**src/rtl/keypad_code_entry.sv**
```systemverilog
// Keypad code-entry controller: decodes one-hot key presses, buffers BCD digits,
// checks the entry against a reference code and enforces a timed lockout.
module keypad_code_entry #(
   parameter int unsigned DIGITS      = 4,
   parameter int unsigned MAX_TRIES   = 5,
   parameter int unsigned LOCK_CYCLES = 100000000,
   parameter int unsigned CW          = $clog2(DIGITS + 1)
) (
   input  logic                  clk,
   input  logic                  rst_n,
   input  logic [15:0]           onehot,
   input  logic [4*DIGITS-1:0]   code_ref,
   output logic [3:0]            digit,
   output logic                  digit_valid,
   output logic [4*DIGITS-1:0]   entry,
   output logic [CW-1:0]         count,
   output logic [7:0]            tries,
   output logic                  pass,
   output logic                  fail,
   output logic                  locked
);

   localparam int unsigned EW = 4 * DIGITS;
   localparam int unsigned TW = 32;

   typedef enum logic [1:0] {S_ENTRY, S_CHECK, S_LOCK} state_t;

   state_t          state;
   logic [15:0]     prev;
   logic [TW-1:0]   timer;
   logic            key_digit;
   logic            key_enter;
   logic            key_clear;
   logic [3:0]      key_val;
   logic            press;
   logic            lock_done;
   logic [7:0]      tries_inc;

   // Key map decode; ignored keys and multi-bit values fall through to no key
   always_comb begin
      key_digit = 1'b0;
      key_enter = 1'b0;
      key_clear = 1'b0;
      key_val   = 4'd0;
      case (onehot)
         16'h0008: begin key_digit = 1'b1; key_val = 4'd0; end
         16'h0080: begin key_digit = 1'b1; key_val = 4'd1; end
         16'h0040: begin key_digit = 1'b1; key_val = 4'd2; end
         16'h0020: begin key_digit = 1'b1; key_val = 4'd3; end
         16'h0800: begin key_digit = 1'b1; key_val = 4'd4; end
         16'h0400: begin key_digit = 1'b1; key_val = 4'd5; end
         16'h0200: begin key_digit = 1'b1; key_val = 4'd6; end
         16'h8000: begin key_digit = 1'b1; key_val = 4'd7; end
         16'h4000: begin key_digit = 1'b1; key_val = 4'd8; end
         16'h2000: begin key_digit = 1'b1; key_val = 4'd9; end
         16'h0001: key_enter = 1'b1;
         16'h0010: key_clear = 1'b1;
         default: ;
      endcase
   end

   // A press only counts when the previous sample was fully released
   assign press     = (prev == 16'h0000) && (key_digit || key_enter || key_clear);
   assign lock_done = (LOCK_CYCLES != 0) && (timer == TW'(LOCK_CYCLES - 1));
   assign tries_inc = tries + 8'd1;

   always_ff @(posedge clk or negedge rst_n) begin
      if (!rst_n) begin
         state       <= S_ENTRY;
         prev        <= 16'h0000;
         timer       <= '0;
         digit       <= 4'd0;
         digit_valid <= 1'b0;
         entry       <= '0;
         count       <= '0;
         tries       <= 8'd0;
         pass        <= 1'b0;
         fail        <= 1'b0;
         locked      <= 1'b0;
      end else begin
         prev        <= onehot;
         digit_valid <= 1'b0;
         pass        <= 1'b0;
         fail        <= 1'b0;
         case (state)
            S_ENTRY: begin
               if (press) begin
                  if (key_digit) begin
                     digit       <= key_val;
                     digit_valid <= 1'b1;
                     if (count != CW'(DIGITS)) begin
                        entry <= EW'({entry, key_val});
                        count <= count + CW'(1);
                     end
                  end else if (key_clear) begin
                     entry <= '0;
                     count <= '0;
                  end else if (count == CW'(DIGITS)) begin
                     state <= S_CHECK;
                  end
               end
            end
            S_CHECK: begin
               entry <= '0;
               count <= '0;
               if (entry == code_ref) begin
                  pass  <= 1'b1;
                  tries <= 8'd0;
                  state <= S_ENTRY;
               end else begin
                  fail  <= 1'b1;
                  tries <= tries_inc;
                  if (tries_inc == 8'(MAX_TRIES)) begin
                     state  <= S_LOCK;
                     locked <= 1'b1;
                     timer  <= '0;
                  end else begin
                     state <= S_ENTRY;
                  end
               end
            end
            S_LOCK: begin
               if (lock_done) begin
                  locked <= 1'b0;
                  tries  <= 8'd0;
                  state  <= S_ENTRY;
               end else begin
                  timer <= timer + TW'(1);
               end
            end
            default: state <= S_ENTRY;
         endcase
      end
   end

endmodule

```
**config.mk**
```make
export PLATFORM = asap7
export DESIGN_NAME = keypad_code_entry
export DESIGN_NICKNAME = d
export VERILOG_FILES = /design/src/rtl/keypad_code_entry.sv
export SDC_FILE = /design/constraint.sdc
export NUM_CORES = 1
export LEC_CHECK = 0
export ABC_AREA = 1
export BUFFER_PORTS_ARGS = -buffer_cell BUFx2_ASAP7_75t_R
export CORE_AREA = 3 3 20 20.2
export CORNER = TC
export CTS_CLUSTER_SIZE = 8
export DETAILED_ROUTE_END_ITERATION = 12
export DIE_AREA = 0 0 23 23.2
export SLEW_MARGIN = 5
export SYNTH_ARGS = -nofsm -noshare
export SYNTH_HDL_FRONTEND = slang
export SYNTH_SLANG_ARGS = --single-unit
```
**constraint.sdc**
```tcl
# times in ps, capacitances in fF
create_clock -name clk -period 641 [get_ports clk]
set_clock_uncertainty 10 [all_clocks]
set_input_delay 32.05 -clock clk [delete_from_list [all_inputs] [get_ports clk]]
set_output_delay 32.05 -clock clk [all_outputs]
set_load 2 [all_outputs]
```
Word-level counts from Yosys, hierarchy flattened --
Cells that the tools add are included.
Storage, ports and cells: latch bits 0, memories kept 0, bits of input ports 34, memory bits (read-only) 0, memory bits (writable) 0, output and inout port bits 35, bits in registers 85
Operators by class: muxes and demuxes 40, div/mod/pow operators 0, shift operators 0, multiply operators 0, magnitude comparators 0, reductions and logical operators 14, eq/ne operators 29, $add $sub $neg 3, bitwise operators 0
Operators with widths (count):
- 32-bit 2-to-1 mux | 3
- 16-bit 2-to-1 mux | 4
- 32-bit case mux with 2 select lines | 1
- 4-bit case mux with 9 select lines | 1
- 32-bit by 1-bit adder with 32-bit output (second input constant) | 1
- 32-bit by 27-bit == test with 1-bit output (second input constant) | 1
- 16-bit case mux with 2 select lines | 1
- 16-bit by 1-bit == test with 1-bit output (second input constant) | 1
- 16-bit by 10-bit == test with 1-bit output (second input constant) | 1
- 16-bit by 11-bit == test with 1-bit output (second input constant) | 1
- 16-bit by 12-bit == test with 1-bit output (second input constant) | 1
- 16-bit by 14-bit == test with 1-bit output (second input constant) | 1
- 16-bit by 15-bit == test with 1-bit output (second input constant) | 1
- 16-bit == test | 1
- 16-bit == test (second input constant) | 1
- 16-bit by 4-bit == test with 1-bit output (second input constant) | 1
- 16-bit by 5-bit == test with 1-bit output (second input constant) | 1
- 16-bit by 6-bit == test with 1-bit output (second input constant) | 1
- 16-bit by 7-bit == test with 1-bit output (second input constant) | 1
- 16-bit by 8-bit == test with 1-bit output (second input constant) | 1
- 16-bit zero test | 1
- 8-bit 2-to-1 mux | 2
- 2-bit != test (second input constant) | 8
- 8-bit case mux with 2 select lines | 1
- other kinds (22) | 49

Logic depth before layout (Yosys ltp) --
Gate-level depths: netlist of run 1.
depth in word-level cells 8, mapped depth 13

Worst setup path after synthesis of run 1 --
Ideal clock, no wire load.
path type register to register, from reg timer[1], to reg timer[4], period minus slack after synthesis 371.2 ps, library setup time 28.6 ps, setup slack 269.8 ps, stages on the path, launching flop included 11, data arrival time 332.6 ps, cells stage by stage DFFASRHQNx1 > NOR2x2 > AND3x1 > BUFx3 > AND2x4 > AND3x4 > AOI21x1 > NOR2x2 > NOR2x2 > BUFx4f > OAI21x1
On the way: longest elaborated chain between the ends 3
Ends and longest elaborated chain:
- start, declared | line 30 | logic [TW-1:0] timer;
- start signal, assigned | line 128 | timer <= timer + TW'(1);
- 32-bit by 1-bit adder with 32-bit output / 32-bit by 27-bit == test with 1-bit output (equally long branches) | line 128, 64
- 32-bit 2-to-1 mux / 2-bit != test (equally long branches)
- 32-bit case mux with 2 select lines / 4-bit AND reduction (equally long branches)
Parallel ways exist; a longest one is shown, timed or not. The select of a mux whose other input is x is not followed. A chain may end at the register's enable or synchronous reset.

Worst setup path after layout of run 1 --
from reg state[1], to reg timer[3]
On the way: longest elaborated chain between the ends 3
Ends and longest elaborated chain:
- start, declared | line 28 | state_t state;
- start signal, assigned | line 69 | state <= S_ENTRY;
- start signal, assigned | line 99 | state <= S_CHECK;
- start signal, assigned | line 109 | state <= S_ENTRY;
- 2-bit by 1-bit == test with 1-bit output / 2-bit == test (equally long branches) | line 85 | case (state)
- 2-bit != test (no line) / 2-bit nonzero test (equally long branches)
- 4-bit AND reduction (no line)
Parallel ways exist; a longest one is shown, timed or not.

==> key figures, run 1 <==
Pwr
  – Max VDD drop: about 1.1 mV
  – Pwr dens: 2680 nW/um^2
  – Total power: between 0.2 and 0.3 mW
  – Logic pwr share: 0.154
  – Switching pwr: roughly 0.092 mW
  – Int Power: approximately 0.18 mW
  – Switch share: 0.339
  – Clock group share of total power: 0.393
  – P_leak: ~80 nW
  – Sequential power share: 0.453

Worst hold path
  – Hold/Removal Path Class: in -> async

STA
  – Period utilisation layout: 0.758
  – Final Max Tran Viols: 0
  – Achievable Freq: around 2.1 GHz
  – Worst-margin pin slew: between 200 and 250 ps
  – Slew margin rel.: 0.313
  – Final setup fails: 0
  – Unrepaired setup endpoints after global routing: false
  – Min Tclk post-route: ~490 ps
  – Total Negative Setup Slacks: 0 ps
  – Hold Fails Final Rpt: 0

Placed design
  – Dpl hpwl: around 1300 um
  – IO Port Bufs: between 60 and 70
  – Routability cong.: a little over 0.5

Setup path
  – Max stage delay cell, worst path: AOI21x1
  – Reg2reg start: state[1]
  – Crit path cell chain: NOR2x1, BUFx3, INVx1, AOI21x1, NOR2x2, NOR2x2, OAI21x1
  – Critical path buffer and inverter count: 2
  – Delay-heaviest family, CP: simple AND/OR/NAND/NOR gates
  – Critical path required time: around 690 ps
  – Worst Reg-to-Reg Cells: 7
  – Crit Path Max Fanout: 22
  – Crit path DAT: roughly 540 ps
  – R2R setup slack: between 150 and 200 ps
  – Most common cell on crit path: NOR2x2
  – Worst R2R End: timer[3]
  – Crit. End Element: flop
  – Setup crit start kind: flop
  – CP max stage delay: slightly above 80 ps
  – Critical path type: reg -> reg

Global route
  – Remaining Overflow, GRT: 0
  – Total track usage: 0.0393
  – Vias in the first global route: between 5000 and 6000
  – First-pass GRT wire length: between 2000 and 3000 um
  – Largest net degree at the start of global routing: 70

Layout
  – Synthesis-to-finish area growth: 19.4%
  – Fillers: approximately 1400
  – Multi-input logic area: between 40 and 50 um^2
  – Share of cells above drive strength 1: 0.276
  – Register area: about 32 um^2
  – ANT cells: 0
  – Most common cell after layout, fill and taps aside: BUFx2
  – Most frequent cells in the layout: BUFx2, INVx1, DFFASRHQNx1, TIEHIx1, NOR2x1
  – Nets: roughly 860

Routing
  – M3 WL post-DR: 796 um
  – DRT Wirelength: 1720 um
  – DRT M2 WL: about 740 um
  – First DRT Iteration DRCs: between 100 and 150
  – DR top layer: M5
  – Vias/cell: 6.02
  – DRC viols: 0
  – Pre-antenna DRT Iters: 3
  – WL M4: 116 um
  – Via count: 5724
  – Wirelength per Cell: ~1.8 um
  – Detail Route Antenna Nets: 0

Status
  – Outcome: finished clean

Floorplan
  – Num ports: 69
  – Starting density of the core: 0.300
  – Full die area: roughly 530 um^2
  – Die height: 23.2 um
  – FP Rows: 62
  – Core area: between 200 and 300 um^2
  – Die Wd: between 20 and 25 um

Yosys
  – Synth unique cells: 34
  – Syn. warnings: 1
  – Area contributors post-synth: DFFASRHQNx1, OAI21x1, NOR2x1
  – Avg Cell Area, Syn: 0.138 um^2
  – Seq cells post-synth: 85
  – Synth Instances: approximately 620
  – Register area share after synthesis: 0.378
  – Area leader, netlist: DFFASRHQNx1
  – Synth Cell Area: approximately 85 um^2
  – Post-synth top area share: 0.378

Clocking
  – Root Buffer: BUFx4
  – Clk slew on worst S/H paths: between 20 and 30 ps
  – Max clock buf depth: 2
  – Worst-Skew Late Latency: roughly 68 ps
  – CTS tree: built
  – CTS Buf Count: 9
  – # resized after CTS: 0
  – Sink Count: 85
  – Level count of the clock H-tree: 3

Job
  – Max Cap Viol: 0
power by group through the flow:
stage	combinational, mW	clock [mW]	sequential [mW]
floorplan	0.0265	0	0.127
global placement	0.0365	0	0.127
detailed placement	0.0369	0	0.127
CTS	0.0420	0.109	0.124
global route	0.0448	0.114	0.124
finish	0.0419	0.107	0.123
flip-flops by register name, summed over array words and instances, names as in the netlist:
name and cells:
prev 16, timer 32, count 3, state 2, entry 16, pass 1, tries 8, digit_valid 1
fail 1, digit 4, locked 1
Yosys cell counts (all sizes together):
cell	n
AND2	22
AND3	21
AND4	13
AND5	1
AO21	26
AOI21	31
AOI22	1
BUF	15
DFFASRHQN	85
INV	97
NAND2	63
NAND3	8
NOR2	91
NOR3	23
OA21	6
OAI21	67
OAI22	5
OR3	8
OR4	6
OR5	1
TIEHI	1
XNOR2	8
XOR2	20
area by class of cell:
class | count | area share
Clock buffer | 11 | 0.0130
Tie cell | 85 | 0.0365
Sequential cell | 85 | 0.317
Clock inverter | 5 | 0.00774
Multi-Input combinational cell | 421 | 0.460
Timing Repair Buffer | 123 | 0.0888
Inverter | 97 | 0.0418
Tap cell | 124 | 0.0355
layer usage:
| metal | up-vias | track usage |
|---|---|---|
| M7 | - | 0 |
| M6 | 0 | 0 |
| M5 | 0 | 0.0134 |
| M4 | 44 | 0.0122 |
| M3 | 188 | 0.0743 |
| M2 | 3179 | 0.0917 |
| M1 | 2313 | - |
through the flow:
step,hold slack (ps),instances,util,setup WS [ps],cell area (um^2)
final,5.62,951,0.359,155,102
after global routing,0.564,951,0.359,130,102
after CTS,2.34,951,0.359,150,102
after detailed placement,27.0,884,0.338,154,96.0
after global placement,26.4,884,0.338,161,96.0
after floorplan,0.887,703,-,270,89.0
worst max-delay path by stage:
| stage | from | to | slack (ps) | cells past startpoint |
|---|---|---|---|---|
| final | state[1] | timer[3] | 155 | 7 |
| after global routing | state[0] | timer[7] | 130 | 8 |
| after CTS | state[1] | timer[17] | 150 | 7 |
| after detailed placement | state[1] | state[1] | 154 | 6 |
| after global placement | state[0] | state[1] | 161 | 7 |
| after floorplan | timer[1] | timer[4] | 270 | 10 |
repair_timing:
| action | CTS | global route |
|---|---|---|
| setup buffers | 0 | 0 |
| endpoints found under the hold margin | 32 | 0 |
| hold buffers | 51 | 0 |
cells by family after synthesis:
family	share of synthesized area
other cells	0.000513
buf+inv	0.0727
xor+xnor	0.0527
compound gates	0.178
simple gates	0.318
flops	0.378
worst min-delay path, stage by stage:
cell and delay (ps):
BUFx2 14, BUFx2 17, BUFx3 17, BUFx2 40
No activity file was read; power rests on OpenSTA's default activity.
==> run 2, diff against run 1 <==
==> constraint.sdc (replaced) <==
# times in ps, capacitances in fF
create_clock -name clk -period 479 [get_ports clk]
set_clock_uncertainty 10 [all_clocks]
set_input_delay 23.95 -clock clk [delete_from_list [all_inputs] [get_ports clk]]
set_output_delay 23.95 -clock clk [all_outputs]
set_load 2 [all_outputs]
==> key figures, run 2 (synthesis results as in run 1) <==
Setup path
  – Critical path required time: 515 ps (was 691 ps)
  – Crit path cell chain: NOR2x2, AND3x1, AND2x4, AND3x4, AOI21x1, NOR2x2, NOR2x2, OAI21x1 (was NOR2x1, BUFx3, INVx1, AOI21x1, NOR2x2, NOR2x2, OAI21x1)
  – Critical path type: reg -> reg (unchanged)
  – Most common cell on crit path: NOR2x2 (unchanged)
  – Max stage delay cell, worst path: DFFASRHQNx1 (was AOI21x1)
  – Reg2reg start: timer[1] (was state[1])
  – Crit path launch: timer[1] (was state[1])
  – Crit path DAT: 461 ps (was 536 ps)
  – Setup crit start kind: flop (unchanged)
  – Crit. End Element: flop (unchanged)
  – CP max stage delay: 84 ps (was 82 ps)
  – Crit Path Max Fanout: 22 (unchanged)

Layout
  – Largest regs: timer (32), entry (16), prev (16) (unchanged)
  – Multi-input logic area: 46.8 um^2 (unchanged)
  – Share of cells above drive strength 1: 0.293 (was 0.276)
  – Max FFs per register: 32 (unchanged)
  – ANT cells: 0 (unchanged)
  – Non-Filler Instances: 971 (was 951)
  – Fillers: 1452 (was 1393)
  – Most frequent cells in the layout: BUFx2, INVx1, DFFASRHQNx1, TIEHIx1, NOR2x1 (unchanged)
  – Synthesis-to-finish area growth: 20.7% (was 19.4%)
  – Most common cell after layout, fill and taps aside: BUFx2 (unchanged)
  – Nets: 876 (was 856)
  – Fin area: 103 um^2 (was 102 um^2)
  – Reg with most FFs: timer (unchanged)
  – Register area: 32.2 um^2 (unchanged)

Clocking
  – # resized after CTS: 0 (unchanged)
  – Sink Count: 85 (unchanged)
  – CTS Buf Count: 9 (unchanged)
  – Root Buffer: BUFx4 (unchanged)
  – Worst-Skew Late Latency: 68 ps (about the same)
  – Hold buffers post-CTS: 67 (was 51)
  – Clk slew on worst S/H paths: 28 ps (was 30 ps)
  – Level count of the clock H-tree: 3 (unchanged)
  – Post CTS Setup Buffer Count: 0 (unchanged)
  – CTS tree: built (unchanged)
  – Max clock buf depth: 2 (unchanged)

STA
  – Min Tclk post-route: 425 ps (was 486 ps)
  – Unrepaired setup endpoints after global routing: false (unchanged)
  – Total Negative Setup Slacks: 0 ps (unchanged)
  – Slew margin rel.: 0.426 (was 0.313)
  – Period utilisation layout: 0.887 (was 0.758)
  – Final Max Tran Viols: 0 (unchanged)
  – Worst-margin pin slew: 184 ps (was 220 ps)
  – Achievable Freq: 2.35 GHz (was 2.06 GHz)
  – Hold Fails Final Rpt: 0 (unchanged)
  – Final setup fails: 0 (unchanged)

Routing
  – Detail Route Antenna Nets: 0 (unchanged)
  – M3 WL post-DR: 837 um (was 796 um)
  – DRT M2 WL: 764 um (was 737 um)
  – DRT Wirelength: 1780 um (was 1720 um)
  – DRC viols: 0 (unchanged)
  – Pre-antenna DRT Iters: 4 (was 3)
  – First DRT Iteration DRCs: 67 (was 110)
  – Wirelength per Cell: 1.84 um (was 1.81 um)
  – WL M4: 99 um (was 116 um)
  – Vias/cell: 5.98 (was 6.02)
  – Via count: 5810 (was 5724)

Job
  – Max Cap Viol: 0 (unchanged)

Placed design
  – Routability cong.: 0.525 (was 0.519)
  – Dpl hpwl: 1330 um (about the same)
  – Placed Area: 96.3 um^2 (was 96.0 um^2)
  – Cells after DPL: 888 (was 884)
  – IO Port Bufs: 68 (unchanged)

Global route
  – Total track usage: 0.0415 (was 0.0393)
  – Remaining Overflow, GRT: 0 (unchanged)
  – First-pass GRT wire length: 2860 um (was 2730 um)
  – Vias in the first global route: 5633 (was 5368)
  – Largest net degree at the start of global routing: 39 (was 70)

Floorplan
  – FP Rows: 62 (unchanged)
  – Core area: 284 um^2 (unchanged)
  – Die Wd: 23 um (unchanged)
  – Starting density of the core: 0.300 (unchanged)
  – Full die area: 534 um^2 (unchanged)
  – Num ports: 69 (unchanged)
  – Die height: 23.2 um (unchanged)

Pwr
  – Pwr dens: 3490 nW/um^2 (was 2680 nW/um^2)
  – Max VDD drop: 1.06 mV (about the same)
  – P_leak: 82.9 nW (was 81.3 nW)

Worst hold path
  – Worst Hold Launch: onehot[12]
  – Hold/Removal Path Class: in -> reg (was in -> async)

Status
  – Outcome: finished clean (unchanged)
run 2: worst max-delay path, delay by kind of cell (launching register included):
kind             cells  cell delay [ps]
AND/OR/NAND/NOR      6              257
AO/OA/AOI/OAI        2               43
flip-flops           1               84
run 2: cell type report:
cell class | count | share of cell area
tie cells | 85 | 0.0361
clock inverters | 4 | 0.00340
flip-flops and latches | 85 | 0.313
multi-input cells | 421 | 0.455
well taps | 124 | 0.0351
inverters | 97 | 0.0414
repair buffers | 143 | 0.103
clock buffers | 12 | 0.0136
run 2: path summary, 6_finish.rpt:
path | slack, ps | endpoint | cells after the start
max in group asynchronous | 374 | entry[7] | 5
min | 5 | prev[12] | 4
min reg2reg | 45 | tries[6] | 1
max reg2reg | 54 | timer[11] | 8
max | 54 | timer[11] | 8
min in group asynchronous | 17 | prev[0] | 5
run 2: where the power goes:
group | switching [mW] | internal [mW]
registers | 0.00773 | 0.158
logic | 0.0323 | 0.0259
clock network | 0.0781 | 0.0575
total | 0.118 | 0.241
run 2: per-layer routing:
layer  vias to the layer above  global-route usage
M1                        2354                   -
M5                           2              0.0152
M6                           2                   0
M3                         177              0.0799
M2                        3230              0.0947
M7                           -                   0
M4                          45              0.0121
run 2: through the flow:
stage | hold WS [ps] | util | worst slack [ps] | power (mW)
after floorplan | -7.21 | - | 108 | 0.205
after global placement | 23.1 | 0.339 | 64.8 | 0.219
after detailed placement | 23.0 | 0.339 | 60.6 | 0.220
after CTS | 2.02 | 0.363 | 57.5 | 0.363
after global routing | 0.790 | 0.363 | 34.7 | 0.374
final | 4.60 | 0.363 | 53.9 | 0.359
